## config.mk

```make
export PLATFORM = asap7
export DESIGN_NAME = qspi_row_tx
export DESIGN_NICKNAME = d
export VERILOG_FILES = /design/src/rtl/qspi_row_tx.sv
export SDC_FILE = /design/constraint.sdc
export NUM_CORES = 1
export LEC_CHECK = 0
export BUFFER_PORTS_ARGS = -buffer_cell BUFx2_ASAP7_75t_R
export CORE_MARGIN = 1.2
export CORE_UTILIZATION = 40
export CORNER = BC
export CTS_BUF_LIST = BUFx8_ASAP7_75t_R
export CTS_CLUSTER_SIZE = 20
export DETAILED_ROUTE_END_ITERATION = 16
export PLACE_DENSITY = 0.61
export SETUP_SLACK_MARGIN = 30.0
export SLEW_MARGIN = 20
export SYNTH_ARGS = -nofsm -noshare
export SYNTH_HDL_FRONTEND = slang
export SYNTH_SLANG_ARGS = --single-unit
```

## constraint.sdc

```tcl
# times in ps, capacitances in fF
create_clock -name clk -period 315 [get_ports clk]
set_input_delay 78.75 -clock clk [delete_from_list [all_inputs] [get_ports clk]]
set_output_delay 78.75 -clock clk [all_outputs]
set_load 5 [all_outputs]
```

## src/rtl/qspi_row_tx.sv

```systemverilog
// -----------------------------------------------------------------------------
// qspi_row_tx
// Pulls 16-bit words from the FIFO-to-SPI row interface and serialises each
// word onto a 4-lane QSPI bus (SPI mode 0, MSB nibble first). One row frame
// is WORDS_PER_ROW words (8 data words, then 1 address word) sent inside a
// single chip-select window. SCLK is derived from clk via a divider.
//
// Ports:
//   clk        system clock
//   rst_n      asynchronous active-low reset
//   tx_enable  permit new frames to start
//   row_valid  FIFO holds a complete row (sampled only while idle)
//   rdata_spi  current word from the row interface
//   shift_en   one-cycle pulse: word captured, upstream advances
//   qspi_sclk  serial clock, idle low
//   qspi_cs_n  chip select, active low
//   qspi_io    data lanes
//   qspi_oe    lane output enable
//   busy       frame in progress (cs_n low or inter-frame gap running)
//   row_done   one-cycle pulse when the last nibble of a frame completes
// All outputs come straight from registers.
// -----------------------------------------------------------------------------
module qspi_row_tx #(
  parameter int CLK_DIV       = 2,
  parameter int WORDS_PER_ROW = 9,
  parameter int CS_SETUP      = 2,
  parameter int CS_GAP        = 4
) (
  input  logic        clk,
  input  logic        rst_n,
  input  logic        tx_enable,
  input  logic        row_valid,
  input  logic [15:0] rdata_spi,
  output logic        shift_en,
  output logic        qspi_sclk,
  output logic        qspi_cs_n,
  output logic [3:0]  qspi_io,
  output logic        qspi_oe,
  output logic        busy,
  output logic        row_done
);

  localparam int WCW     = $clog2(WORDS_PER_ROW + 1);
  localparam int DCW     = $clog2(CLK_DIV + 1);
  localparam int TMR_MAX = (CS_SETUP > CS_GAP) ? CS_SETUP : CS_GAP;
  localparam int TCW     = $clog2(TMR_MAX + 1);

  localparam logic [WCW-1:0] LAST_WORD  = WCW'(WORDS_PER_ROW - 1);
  localparam logic [DCW-1:0] DIV_LAST   = DCW'(CLK_DIV - 1);
  localparam logic [TCW-1:0] SETUP_LAST = TCW'(CS_SETUP - 1);
  localparam logic [TCW-1:0] GAP_LAST   = TCW'(CS_GAP - 1);

  typedef enum logic [2:0] {
    S_IDLE  = 3'd0,
    S_SETUP = 3'd1,
    S_LOAD  = 3'd2,
    S_SHIFT = 3'd3,
    S_GAP   = 3'd4
  } state_t;

  state_t         state_q, state_d;
  logic [WCW-1:0] word_cnt_q, word_cnt_d;
  logic [1:0]     nib_cnt_q, nib_cnt_d;
  logic [DCW-1:0] div_cnt_q, div_cnt_d;
  logic [TCW-1:0] tmr_q, tmr_d;
  logic [15:0]    sreg_q, sreg_d;
  logic           shift_en_q, shift_en_d;
  logic           sclk_q, sclk_d;
  logic           cs_n_q, cs_n_d;
  logic           oe_q, oe_d;
  logic           busy_q, busy_d;
  logic           row_done_q, row_done_d;

  // State register and all output/counter registers.
  always_ff @(posedge clk or negedge rst_n) begin
    if (!rst_n) begin
      state_q    <= S_IDLE;
      word_cnt_q <= '0;
      nib_cnt_q  <= 2'd0;
      div_cnt_q  <= '0;
      tmr_q      <= '0;
      sreg_q     <= 16'h0000;
      shift_en_q <= 1'b0;
      sclk_q     <= 1'b0;
      cs_n_q     <= 1'b1;
      oe_q       <= 1'b0;
      busy_q     <= 1'b0;
      row_done_q <= 1'b0;
    end else begin
      state_q    <= state_d;
      word_cnt_q <= word_cnt_d;
      nib_cnt_q  <= nib_cnt_d;
      div_cnt_q  <= div_cnt_d;
      tmr_q      <= tmr_d;
      sreg_q     <= sreg_d;
      shift_en_q <= shift_en_d;
      sclk_q     <= sclk_d;
      cs_n_q     <= cs_n_d;
      oe_q       <= oe_d;
      busy_q     <= busy_d;
      row_done_q <= row_done_d;
    end
  end

  // Next-state and next-output logic for the frame sequencer.
  always_comb begin
    state_d    = state_q;
    word_cnt_d = word_cnt_q;
    nib_cnt_d  = nib_cnt_q;
    div_cnt_d  = div_cnt_q;
    tmr_d      = tmr_q;
    sreg_d     = sreg_q;
    shift_en_d = 1'b0;
    sclk_d     = sclk_q;
    cs_n_d     = cs_n_q;
    oe_d       = oe_q;
    busy_d     = busy_q;
    row_done_d = 1'b0;

    case (state_q)
      S_IDLE: begin
        if (tx_enable && row_valid) begin
          state_d    = S_SETUP;
          cs_n_d     = 1'b0;
          oe_d       = 1'b1;
          busy_d     = 1'b1;
          word_cnt_d = '0;
          tmr_d      = '0;
        end else begin
          state_d = S_IDLE;
        end
      end

      S_SETUP: begin
        if (tmr_q == SETUP_LAST) begin
          // shift_en is registered, so it is high during the LOAD cycle
          state_d    = S_LOAD;
          shift_en_d = 1'b1;
          tmr_d      = '0;
        end else begin
          tmr_d = tmr_q + TCW'(1);
        end
      end

      S_LOAD: begin
        // Upstream sees shift_en on this same edge and only then advances,
        // so rdata_spi still holds the word belonging to this slot.
        sreg_d    = rdata_spi;
        nib_cnt_d = 2'd0;
        div_cnt_d = '0;
        sclk_d    = 1'b0;
        state_d   = S_SHIFT;
      end

      S_SHIFT: begin
        if (div_cnt_q == DIV_LAST) begin
          div_cnt_d = '0;
          if (!sclk_q) begin
            sclk_d = 1'b1;
          end else begin
            sclk_d = 1'b0;
            if (nib_cnt_q == 2'd3) begin
              if (word_cnt_q < LAST_WORD) begin
                word_cnt_d = word_cnt_q + WCW'(1);
                shift_en_d = 1'b1;
                state_d    = S_LOAD;
              end else begin
                // Clearing sreg also drives the lanes to zero (io is sreg top)
                row_done_d = 1'b1;
                cs_n_d     = 1'b1;
                oe_d       = 1'b0;
                sreg_d     = 16'h0000;
                tmr_d      = '0;
                state_d    = S_GAP;
              end
            end else begin
              nib_cnt_d = nib_cnt_q + 2'd1;
              sreg_d    = {sreg_q[11:0], 4'h0};
            end
          end
        end else begin
          div_cnt_d = div_cnt_q + DCW'(1);
        end
      end

      S_GAP: begin
        if (tmr_q == GAP_LAST) begin
          state_d = S_IDLE;
          busy_d  = 1'b0;
          tmr_d   = '0;
        end else begin
          tmr_d = tmr_q + TCW'(1);
        end
      end

      default: begin
        state_d    = S_IDLE;
        word_cnt_d = '0;
        nib_cnt_d  = 2'd0;
        div_cnt_d  = '0;
        tmr_d      = '0;
        sreg_d     = 16'h0000;
        sclk_d     = 1'b0;
        cs_n_d     = 1'b1;
        oe_d       = 1'b0;
        busy_d     = 1'b0;
      end
    endcase
  end

  assign shift_en  = shift_en_q;
  assign qspi_sclk = sclk_q;
  assign qspi_cs_n = cs_n_q;
  // The top nibble of the shift register is the lane value.
  assign qspi_io   = sreg_q[15:12];
  assign qspi_oe   = oe_q;
  assign busy      = busy_q;
  assign row_done  = row_done_q;

endmodule

```

After elaboration in Yosys (flattened, before gate mapping)
Cells that the tools add are included.
{"block": "word_totals", "reg_bits": 36, "output_inout_bits": 10}
{"block": "classes", "addsub": 4, "order_cmp": 1, "eq_ne": 18, "mux": 61, "bitwise": 4, "reduce_logical": 13}
{"operator": "16-bit 2-to-1 mux", "count": 4}
{"operator": "16-bit case mux with 3 select lines", "count": 1}
{"operator": "3-bit 2-to-1 mux", "count": 13}
{"operator": "3-bit case mux with 5 select lines", "count": 2}
{"operator": "1-bit 2-to-1 mux", "count": 24}
{"operator": "4-bit 2-to-1 mux", "count": 5}
{"operator": "2-bit != test (second input constant)", "count": 9}
{"operator": "6-bit AND reduction", "count": 3}
{"operator": "4-bit case mux with 3 select lines", "count": 1}
{"operator": "3-bit by 2-bit equality test with 1-bit output (second input constant)", "count": 3}
{"operator": "1-bit case mux with 3 select lines", "count": 3}
{"operator": "3-bit OR reduction", "count": 3}
{"operator": "2-bit 2-to-1 mux", "count": 4}
{"operator": "2-bit case mux with 2 select lines", "count": 2}
{"operator": "4-bit AND reduction", "count": 2}
{"operator": "3-bit by 1-bit equality test with 1-bit output (second input constant)", "count": 2}
{"operator": "5-bit AND reduction", "count": 1}
{"operator": "2-bit by 1-bit adder with 2-bit output (second input constant)", "count": 2}
{"operator": "4-bit by 1-bit adder with 4-bit output (second input constant)", "count": 1}
{"operator": "4-bit < comparator (second input constant)", "count": 1}
{"operator": "1-bit inverter", "count": 4}
{"operator": "1-bit case mux with 2 select lines", "count": 2}
{"operator": "3-bit by 1-bit adder with 3-bit output (second input constant)", "count": 1}
{"operator": "3-bit equality test (second input constant)", "count": 1}
{"operator": "7 further kinds", "count": 7}

Depth between registers and ports, before layout
Gate-level depths: netlist (run 1).
{"block": "depth", "depth_word": 6, "depth_mapped": 7}

Worst setup path before layout (run 1)
OpenSTA, ideal clock, no wires.
{"block": "synth_path", "path_kind": "input to register", "start": "in row_valid", "end": "reg word_cnt_q[3]", "arrival_time_ps": 183.4, "required_ps": 300.0, "setup_slack_ps": 116.6, "path_stages": 5, "path_buffers": 0, "path_cell_list": "AND5x2 OR4x2 OAI21x1 OR5x1 NAND2x1"}
{"block": "synth_via", "elab_chain_cells": 3}
{"item": "start, declared", "line": "32", "text": "input logic row_valid,"}
{"item": "1-bit logical AND", "line": "122", "text": "if (tx_enable && row_valid) begin"}
{"item": "2-bit != test (no source line)"}
{"item": "6-bit AND reduction (no source line)"}
{"item": "end signal, assigned", "line": "91", "text": "word_cnt_q <= word_cnt_d;"}
{"item": "end, declared", "line": "62", "text": "logic [WCW-1:0] word_cnt_q, word_cnt_d;"}
Every way passes these cells.
A chain may end at the register's enable or synchronous reset.

Worst setup path in the final report (run 1)
{"block": "layout_path", "start": "reg state_q[1]", "end": "reg state_q[0]"}
{"block": "layout_via", "elab_chain_cells": 3}
{"item": "start, declared", "line": "61", "text": "state_t state_q, state_d;"}
{"item": "start signal, assigned", "line": "90", "text": "state_q <= state_d;"}
{"item": "3-bit equality test, or another cell as far along", "line": "120", "text": "case (state_q)"}
{"item": "2-bit != test (no source line)"}
{"item": "5-bit AND reduction (no source line)"}
Several ways; a longest one is shown, not always the timed one.

==> results.yml, run 1 <==
sta:
  rsz0062_at_grt: "false"
  maxSlewHeadroom: 0.642
  post-route-worst-setup-slack_ps: 83.7
  fin_setup_tns_ps: 0
  drv_slew: 0
  fin_crit_sh: 0.734
  max_freq_ghz: 4.32
  finalHoldViolCount: 0
  period_minus_slack_ps: 231
  final-setup-viol-count: 0
  fin_worst_skew_ps: 1.44
  max_slew.worst_pin.slew_ps: 115
setup_path:
  start_kind: "register"
  crit_arrival_ps: 264
  r2r_cells: 5
  setup.worst_path.end_class: "register"
  worstSetupPathType: "register to register"
  worst-endpoint-required_ps: 348
  crit_fanout: 14
logic_synthesis:
  syn-cell-area_um2: 28.6
  yosysWarnings: 1
  seq_area_frac_synth: 0.477
  ys_ff_latch: 36
  syn_inst: 198
  synthArstFlopShare: 1.00
  synth_top_area_share: 0.477
  synthTopCellsByArea: "DFFASRHQNx1 48%, AO221x1 6.1%, OA21x2 6.1%, AO21x1 5.5%, INVx1 5.3%"
  avgSynthCellArea_um2: 0.145
  yosys.area.top_type: "DFFASRHQNx1"
  synth_ff_type: "DFFASRHQNx1"
  synth_cell_type_count: 31
  synth_most_common_cell: "DFFASRHQNx1"
  netlist_top_cells_count: "36 x DFFASRHQNx1, 35 x INVx1, 18 x AO21x1"
power:
  p_leak_nw: 15.5
  p_int_w: 0.000590
  ir_worst_vdd_mv: 5.60
  powerDensity_nw_per_um2: 28000
  clkPwrFrac: 0.169
  p_switching_w: 0.000366
  swShare: 0.383
  p_seq_frac: 0.328
  comb_power_share: 0.504
finish:
  synthToLayoutAreaGrowth_pct: 19.5
  fin_nets: 277
  final-seq-area_um2: 13.6
  multiInputGateArea_um2: 12.3
  fillCellCount: 378
  stdcell_area_um2: 34.2
  instances_no_fill: 318
  postLayoutCoreUtil: 0.505
  drive_gt1_frac: 0.287
  diodes: 0
clock_tree:
  clk_latency_ps: 36
  cts-root-buf: "BUFx8"
  cts_setup_buffers: 0
  cts_hold_buf: 0
  h-tree-depth: 2
  cts_tree: "built"
  clockBufferDepth: 2
  cts_buffers: 5
  cts_resized: 0
  clk_transition_reported_paths_ps: 11
  cts_sinks: 36
global_route:
  grt_remaining_overflow: 0
  first_global_vias: 1816
  grt_usage: 0.0549
  grt_pass1_wl_um: 844
  grt_max_degree: 37
status:
  outcome: "completed"
worst_hold_path:
  worstHoldPathCells: 1
  hp-class: "register to register"
placement:
  dp_hpwl_um: 378
  placed_area_um2: 32.9
  port_buffers: 29
  dp_slack_ps: 85.1
  gp_congestion: 0.536
  post-place-cells: 310
route:
  dr.pass1.iters: 4
  vias: 2039
  drt_wl_total_um: 518
  drt_iter0_drc: 109
  wire_per_inst_um: 1.63
  drt-vias-per-instance: 6.41
  drtAntennaViolNets: 0
  remaining_drc_errors: 0
floorplanning:
  core_um2: 67.8
  fp.dieArea_um2: 118
  ios: 30
  num_rows: 30
  die_w_um: 10.9
  start_util: 0.422
  die_h_um: 10.9
flow_run:
  cap_violations: 0
[kinds of logic (layout without fill, tap and decap cells)]
family / Yosys count / count (layout) / share of synthesized area
and+or+nand+nor: 46 / 46 / 0.156
xor gates and xnor gates: 2 / 2 / 0.0112
other: 1 / 36 / 0.00153
AOI/OAI and AO/OA: 66 / 66 / 0.262
buffers and inverters: 47 / 72 / 0.0922
DFF: 36 / 36 / 0.477
[worst paths after layout]
check	startpoint	slack, ps	endpoint
setup / recovery	state_q[1]$_DFFE_PN0P_	84	state_q[0]$_DFFE_PN0P_
hold / removal	qspi_cs_n$_DFFE_PN1P_	40	qspi_cs_n$_DFFE_PN1P_
setup reg to reg	state_q[1]$_DFFE_PN0P_	84	state_q[0]$_DFFE_PN0P_
hold reg to reg	qspi_cs_n$_DFFE_PN1P_	40	qspi_cs_n$_DFFE_PN1P_
max in group asynchronous	rst_n	204	qspi_cs_n$_DFFE_PN1P_
min in group asynchronous	rst_n	63	tmr_q[2]$_DFFE_PN0P_
[metal layers]
metal	wire (um)	track usage	up-vias
M4	47	0.0170	27
M5	26	0.0241	0
M6	0	0	0
M1	-	-	765
M7	0	0	-
M2	200	0.124	1107
M3	243	0.103	140
[state kept, by name, indices dropped and copies added, names as in the netlist]
register / flops
busy: 1
div_cnt_q: 2
nib_cnt_q: 2
qspi_cs_n: 1
qspi_oe: 1
qspi_sclk: 1
row_done: 1
shift_en: 1
sreg_q: 16
state_q: 3
tmr_q: 3
word_cnt_q: 4
[worst max-delay path, stage by stage (launching register included)]
cell         delay, ps
DFFASRHQNx1         75
NOR2x1              33
NAND2x2             26
NOR2x1              39
AO221x2             35
OA21x2              17
[power by group through the flow]
| stage | registers, W | clock network [W] | logic [W] |
|---|---|---|---|
| 2_1_floorplan | 0.000303 | 0 | 0.000458 |
| 3_3_place_gp | 0.000316 | 0 | 0.000481 |
| 3_5_place_dp | 0.000317 | 0 | 0.000481 |
| 4_1_cts | 0.000313 | 0.000164 | 0.000483 |
| 5_1_grt | 0.000318 | 0.000170 | 0.000506 |
| 6_report | 0.000313 | 0.000161 | 0.000482 |
[layout by cell type, fill, tap and decap left out, types with 2 or more instances in the layout]
cell type	count
AND2x2	6
AND3x1	10
AND4x1	3
AO21x1	18
AO221x1	12
AO221x2	2
AO22x1	5
AOI21x1	5
BUFx2	29
BUFx8	7
DFFASRHQNx1	36
INVx1	35
NAND2x1	6
NOR2x1	9
OA211x2	3
OA21x2	17
OAI21x1	2
OR2x2	2
OR3x1	4
TIEHIx1	36
[stage by stage]
| stage | total power (W) | hold slack, ps |
|---|---|---|
| floorplan | 0.000761 | 38.2 |
| global placement | 0.000797 | 39.9 |
| detailed placement | 0.000798 | 41.0 |
| CTS | 0.000961 | 41.3 |
| global route | 0.000993 | 42.9 |
| finish | 0.000956 | 40.4 |
[area by class of cell]
cell class	count	area share
clock buffers	7	0.0358
clock inverters	1	0.00213
well taps	60	0.0512
tie cells	36	0.0460
repair buffers	29	0.0618
inverters	35	0.0448
flip-flops and latches	36	0.399
multi-input cells	114	0.359
(Power assumes the default switching activity.)
==> run 2: changes to the inputs <==
- ABC_AREA: not set -> 1
- PLACE_DENSITY: 0.61 -> 0.62
- clock period: 315 -> 210 ps (I/O delays scaled with it)
==> run 2 against run 1 <==
Against the previous run: setup slack got worse by 51 ps; critical path depth increased by 4; fmax increased by 30%.
==> results.yml, run 2 <==
floorplanning:
  num_rows: 33
  die_w_um: 11.7
  core_um2: 82.3
  fp.dieArea_um2: 137
  ios: 30
  die_h_um: 11.7
  start_util: 0.421
placement:
  port_buffers: 29
  gp_congestion: 0.561
  dp_hpwl_um: 452
power:
  powerDensity_nw_per_um2: 9610
  ir_worst_vdd_mv: 3.66
  p_leak_nw: 26.6
sta:
  fin_worst_skew_ps: 2.03
  period_minus_slack_ps: 178
  drv_slew: 0
  maxSlewHeadroom: 0.809
  final-setup-viol-count: 0
  fin_setup_tns_ps: 0
  max_slew.worst_pin.slew_ps: 61.2
  max_freq_ghz: 5.63
  finalHoldViolCount: 0
  fin_crit_sh: 0.846
  rsz0062_at_grt: "true"
route:
  drt_wl_total_um: 614
  drtAntennaViolNets: 0
  dr.pass1.iters: 4
  wl_m2_um: 258
  drt_iter0_drc: 47
  remaining_drc_errors: 0
  wl_m3_um: 285
  drt-vias-per-instance: 5.69
  vias: 2287
  wire_per_inst_um: 1.53
  dr_wl_m4_um: 44
global_route:
  grt_pass1_wl_um: 984
  grt_remaining_overflow: 0
  grt_usage: 0.0560
  first_global_vias: 2162
  grt_max_degree: 22
logic_synthesis:
  synth-simple-area-share: 0.265
  seq_area_frac_synth: 0.394
  synthTopCellsByArea: "DFFASRHQNx1 39%, AOI21x1 11%, NAND2x1 8.6%, NOR3x1 5.1%, OA21x2 4.7%"
  synth_comb_area_leader: "simple AND/OR/NAND/NOR gates"
  synthArstFlopShare: 1.00
  synthAdderAreaFrac: 0
  synth-compound-area-share: 0.232
  synth_ff_type: "DFFASRHQNx1"
  yosysWarnings: 1
  syn_inst: 250
  synth_cell_type_count: 27
  yosys.area.top_type: "DFFASRHQNx1"
  synth_most_common_cell: "INVx1"
  avgSynthCellArea_um2: 0.139
  synth_xor_area_frac: 0.00463
  ys_ff_latch: 36
  netlist_top_cells_count: "37 x INVx1, 36 x DFFASRHQNx1, 34 x NAND2x1"
  syn-cell-area_um2: 34.6
  synth_top_area_share: 0.394
finish:
  postLayoutCoreUtil: 0.525
  reg.largest.list: "sreg_q x16, word_cnt_q x4"
  fin_nets: 355
  largest_register: "sreg_q"
  largest_reg_flops: 16
  drive_gt1_frac: 0.321
  diodes: 0
  final_cell_mix: "36 x INVx1, 36 x DFFASRHQNx1, 36 x TIEHIx1"
  synthToLayoutAreaGrowth_pct: 24.7
clock_tree:
  clk_latency_ps: 36
  cts_hold_buf: 0
  clk_transition_reported_paths_ps: 12
  cts_sinks: 36
  h-tree-depth: 2
  cts_tree: "built"
  clockBufferDepth: 2
  cts_buffers: 5
  cts-root-buf: "BUFx8"
setup_path:
  setup.worst_path.end_class: "register"
  start_kind: "register"
  worst-endpoint-required_ps: 232
  worstSetupPathType: "register to register"
  crit_arrival_ps: 200
  crit_fanout: 7
status:
  outcome: "completed"
worst_hold_path:
  hp-class: "primary input to asynchronous set/reset pin"
flow_run:
  cap_violations: 0
[run 2: cell types whose count changed after synthesis, sizes merged, moves of 3 or more]
| cell | before | now |
|---|---|---|
| NAND2 | 7 | 39 |
| AOI21 | 5 | 33 |
| AO221 | 14 | 0 |
| OAI21 | 2 | 14 |
| NOR3 | 0 | 11 |
| NOR2 | 9 | 19 |
| AO21 | 18 | 9 |
| INV | 35 | 42 |
| AO22 | 5 | 0 |
| NAND3 | 0 | 5 |
| AND3 | 10 | 6 |
| OR3 | 4 | 0 |
| AND4 | 3 | 0 |
| OA211 | 3 | 0 |
[run 2: worst paths after layout]
| check | to | start | slack (ps) | depth (start not counted) |
|---|---|---|---|---|
| min | sreg_q[3]$_DFFE_PN0P_ | rst_n | 22 | 1 |
| max in group asynchronous | nib_cnt_q[1]$_DFFE_PN0P_ | rst_n | 143 | 2 |
| max reg2reg | word_cnt_q[2]$_DFFE_PN0P_ | state_q[0]$_DFFE_PN0P_ | 32 | 9 |
| min reg2reg | sreg_q[3]$_DFFE_PN0P_ | sreg_q[3]$_DFFE_PN0P_ | 38 | 1 |
| max | word_cnt_q[2]$_DFFE_PN0P_ | state_q[0]$_DFFE_PN0P_ | 32 | 9 |
| min in group clk | sreg_q[0]$_DFFE_PN0P_ | rdata_spi[0] | 29 | 3 |
[run 2: logic make-up after synthesis]
kind of cell              count (synthesis)
AOI/OAI and AO/OA                        73
xor gates and xnor gates                  1
buffers and inverters                    54
DFF                                      36
other                                     1
and+or+nand+nor                          85
[run 2: report_power, final]
| group | internal (W) | switching (W) | total, W |
|---|---|---|---|
| Clock | 0.000113 | 0.0000960 | 0.000209 |
| Sequential | 0.000173 | 0.00000128 | 0.000174 |
| Combinational | 0.0000112 | 0.0000206 | 0.0000318 |
| Total | 0.000297 | 0.000118 | 0.000415 |
[run 2: worst max-delay path: stages, from the launching register on]
cell         delay, ps
DFFASRHQNx1         42
BUFx6f              19
INVx4                7
NAND2x2             16
NOR2x2              14
NOR2x2              11
NAND2x2             15
INVx3               15
AOI21x1             11
NOR2x1               8
[run 2: routing by layer]
layer | up-vias | track usage | part of all wire
M1 | 924 | - | -
M2 | 1256 | 0.134 | 0.42
M3 | 81 | 0.104 | 0.46
M4 | 24 | 0.0170 | 0.072
M5 | 2 | 0.0199 | 0.042
M6 | 0 | 0 | 0
M7 | - | 0 | 0
[run 2: area by class of cell]
class | instances | area, um^2
clock inverters | 3 | 0.175
inverters | 42 | 2.10
multi-input cells | 160 | 18.1
fillers | 439 | 39.1
clock buffers | 5 | 0.875
tie cells | 36 | 1.57
repair buffers | 54 | 4.83
well taps | 66 | 1.92
flip-flops and latches | 36 | 13.6
[run 2: timing repair]
| item | CTS | global route |
|---|---|---|
| gates resized for setup | 11 | 17 |
| gates cloned | 0 | 3 |
| pin swaps | 1 | 15 |
| endpoints found under the setup margin | 28 | 28 |
| setup buffers | 4 | 8 |
[run 2: through the flow]
step | instances | hold slack (ps) | cell area [um^2] | setup slack (ps) | power (W)
2_1_floorplan | 285 | 26.7 | 36.1 | 23.5 | 0.000194
3_3_place_gp | 379 | 37.4 | 39.8 | 18.8 | 0.000210
3_5_place_dp | 379 | 37.7 | 39.8 | 17.7 | 0.000210
4_1_cts | 391 | 22.7 | 41.6 | 31.2 | 0.000418
5_1_grt | 402 | 21.6 | 43.2 | 25.5 | 0.000428
6_report | 402 | 21.9 | 43.2 | 32.3 | 0.000415
==> run 3: changes to the inputs <==
- PLACE_DENSITY: 0.62 -> 0.6
- clock period: 210 -> 170 ps (I/O delays scaled with it)
==> run 3 against run 2 <==
Against the previous run: the run now ends with setup timing unresolved; combinational power increased by 39%; wire length increased by 2.1%; core utilization increased by 4.8 points; first-iteration DRC count decreased by 89%; die area unchanged; fmax increased by 2.4%; sequential power increased by 24%; count of clock-buffer cells in the layout increased by 1; largest cell class unchanged.
==> results.yml, run 3 (synthesis results as in run 2) <==
route:
  drt_wl_total_um: 627
  remaining_drc_errors: 0
  dr_wl_m4_um: 39
  drt_iter0_drc: 5
  drt-vias-per-instance: 5.65
  wl_m3_um: 306
  vias: 2405
  wire_per_inst_um: 1.47
  dr.pass1.iters: 3
  drtAntennaViolNets: 0
  wl_m2_um: 251
  top_layer_used: "M5"
setup_path:
  reg2reg_slack_ps: -3
  crit_top_cell: "NOR2x1"
  worstSetupPathType: "register to register"
  r2r_cells: 9
  crit_fanout: 7
  crit_slowest_cell: "DFFASRHQNx1"
  crit_path_cell_trace: "BUFx6f, INVx4, NAND2x2, NOR2x1, NOR2x1, NAND2x2, BUFx6f, NOR3x1, NOR2x1"
  crit_arrival_ps: 196
  setup.worst_path.end_class: "register"
  path_buf_inv: 3
  r2r_end: "word_cnt_q[1]$_DFFE_PN0P_"
  start_kind: "register"
  worst-endpoint-required_ps: 192
  critPathTopFamily: "simple AND/OR/NAND/NOR gates"
  slowest_delay_ps: 42
  r2r-start: "state_q[0]$_DFFE_PN0P_"
clock_tree:
  cts_buffers: 5
  cts-root-buf: "BUFx8"
  h-tree-depth: 2
  cts_tree: "built"
  cts_sinks: 36
  clk_transition_reported_paths_ps: 13
  clockBufferDepth: 2
  clk_latency_ps: 37
placement:
  dp_hpwl_um: 479
  port_buffers: 29
  gp_congestion: 0.568
  post-place-cells: 399
finish:
  fillCellCount: 452
  synthToLayoutAreaGrowth_pct: 36.1
  fin_nets: 379
  postLayoutCoreUtil: 0.573
  diodes: 0
  layout_commonest_cell: "BUFx3"
  largest_register: "sreg_q"
  drive_gt1_frac: 0.403
  final_cell_mix: "44 x BUFx3, 36 x DFFASRHQNx1, 36 x TIEHIx1"
  largest_reg_flops: 16
  reg.largest.list: "sreg_q x16, word_cnt_q x4"
  instances_no_fill: 426
sta:
  fin_setup_tns_ps: -32.5
  post-route-worst-setup-slack_ps: -3.50
  max_freq_ghz: 5.76
  period_minus_slack_ps: 173
  drv_slew: 0
  fin_worst_skew_ps: 2.46
  max_slew.worst_pin.slew_ps: 83.4
  rsz0062_at_grt: "true"
  finalHoldViolCount: 0
  fin_crit_sh: 1.02
  final-setup-viol-count: 20
  maxSlewHeadroom: 0.739
status:
  outcome: "complete, but fails checks"
  violations: "setup timing"
floorplanning:
  die_w_um: 11.7
  num_rows: 33
  core_um2: 82.3
  start_util: 0.421
  ios: 30
  die_h_um: 11.7
  fp.dieArea_um2: 137
power:
  p_int_w: 0.000396
  ir_worst_vdd_mv: 3.50
  p_leak_nw: 31.7
  clkPwrFrac: 0.522
  p_switching_w: 0.000147
  swShare: 0.271
  finalPower_w: 0.000543
  powerDensity_nw_per_um2: 11500
  p_seq_frac: 0.396
  comb_power_share: 0.082
worst_hold_path:
  hp-class: "primary input to asynchronous set/reset pin"
global_route:
  grt_pass1_wl_um: 1060
  grt_remaining_overflow: 0
  grt_max_degree: 24
  grt_usage: 0.0607
  first_global_vias: 2255
flow_run:
  cap_violations: 0
-- run 3: cell count changes in the layout (fill, tap and decap cells not counted), moves of 3 or more --
cell	before	now
INVx3	4	1
NAND2x1	32	29
NAND2x2	7	10
INVx1	36	30
NOR3x2	2	6
NAND3x1	5	2
BUFx3	15	44
BUFx6f	8	16
BUFx2	29	19
NOR3x1	9	5
NAND3x2	0	3
INVx2	3	8
-- run 3: metrics by stage --
step | worst slack, ps | hold WS [ps] | instance area, um^2
6_report | -3.50 | 14.8 | 47.1
5_1_grt | -8.32 | 17.2 | 47.1
4_1_cts | -2.88 | 18.1 | 46.4
3_5_place_dp | -3.62 | 37.9 | 42.5
3_3_place_gp | -3.51 | 37.6 | 42.5
2_1_floorplan | -15.8 | 16.7 | 36.8
-- run 3: cell type report --
| type | count | area, um^2 | area share |
|---|---|---|---|
| Multi-Input combinational cell | 159 | 19.0 | 0.403 |
| Sequential cell | 36 | 13.6 | 0.290 |
| Timing Repair Buffer | 79 | 7.57 | 0.161 |
| Inverter | 42 | 2.25 | 0.0476 |
| Tap cell | 66 | 1.92 | 0.0408 |
| Tie cell | 36 | 1.57 | 0.0334 |
| Clock buffer | 6 | 1.05 | 0.0223 |
| Clock inverter | 2 | 0.131 | 0.00278 |
-- run 3: layer usage --
layer | vias up | track usage
M6 | 0 | 0
M7 | - | 0
M4 | 28 | 0.0178
M3 | 82 | 0.115
M5 | 0 | 0.0253
M1 | 964 | -
M2 | 1331 | 0.140
-- run 3: worst max-delay path by stage --
| stage | start | end | slack (ps) | cells after the start |
|---|---|---|---|---|
| 2_1_floorplan | state_q[2]$_DFFE_PN0P_ | sreg_q[0]$_DFFE_PN0P_ | -16 | 9 |
| 3_3_place_gp | state_q[2]$_DFFE_PN0P_ | qspi_cs_n$_DFFE_PN1P_ | -4 | 8 |
| 3_5_place_dp | state_q[2]$_DFFE_PN0P_ | qspi_cs_n$_DFFE_PN1P_ | -4 | 8 |
| 4_1_cts | state_q[2]$_DFFE_PN0P_ | sreg_q[11]$_DFFE_PN0P_ | -3 | 9 |
| 5_1_grt | state_q[2]$_DFFE_PN0P_ | sreg_q[3]$_DFFE_PN0P_ | -8 | 8 |
| 6_report | state_q[0]$_DFFE_PN0P_ | word_cnt_q[1]$_DFFE_PN0P_ | -3 | 9 |
-- run 3: power groups by stage --
stage | clock network (W) | registers [W] | logic (W)
after floorplan | 0 | 0.000220 | 0.0000196
after global placement | 0 | 0.000220 | 0.0000396
after detailed placement | 0 | 0.000220 | 0.0000397
after global routing | 0.000296 | 0.000215 | 0.0000471
final | 0.000284 | 0.000215 | 0.0000443
after CTS | 0.000287 | 0.000215 | 0.0000439
-- run 3: timing repair --
item                       4_1_cts  5_1_grt
hold buffers                     0        0
setup buffers                   14        4
setup endpoints to repair       46       46
cloned                           0        1
pin swaps                       21       11
resized for setup               36        7
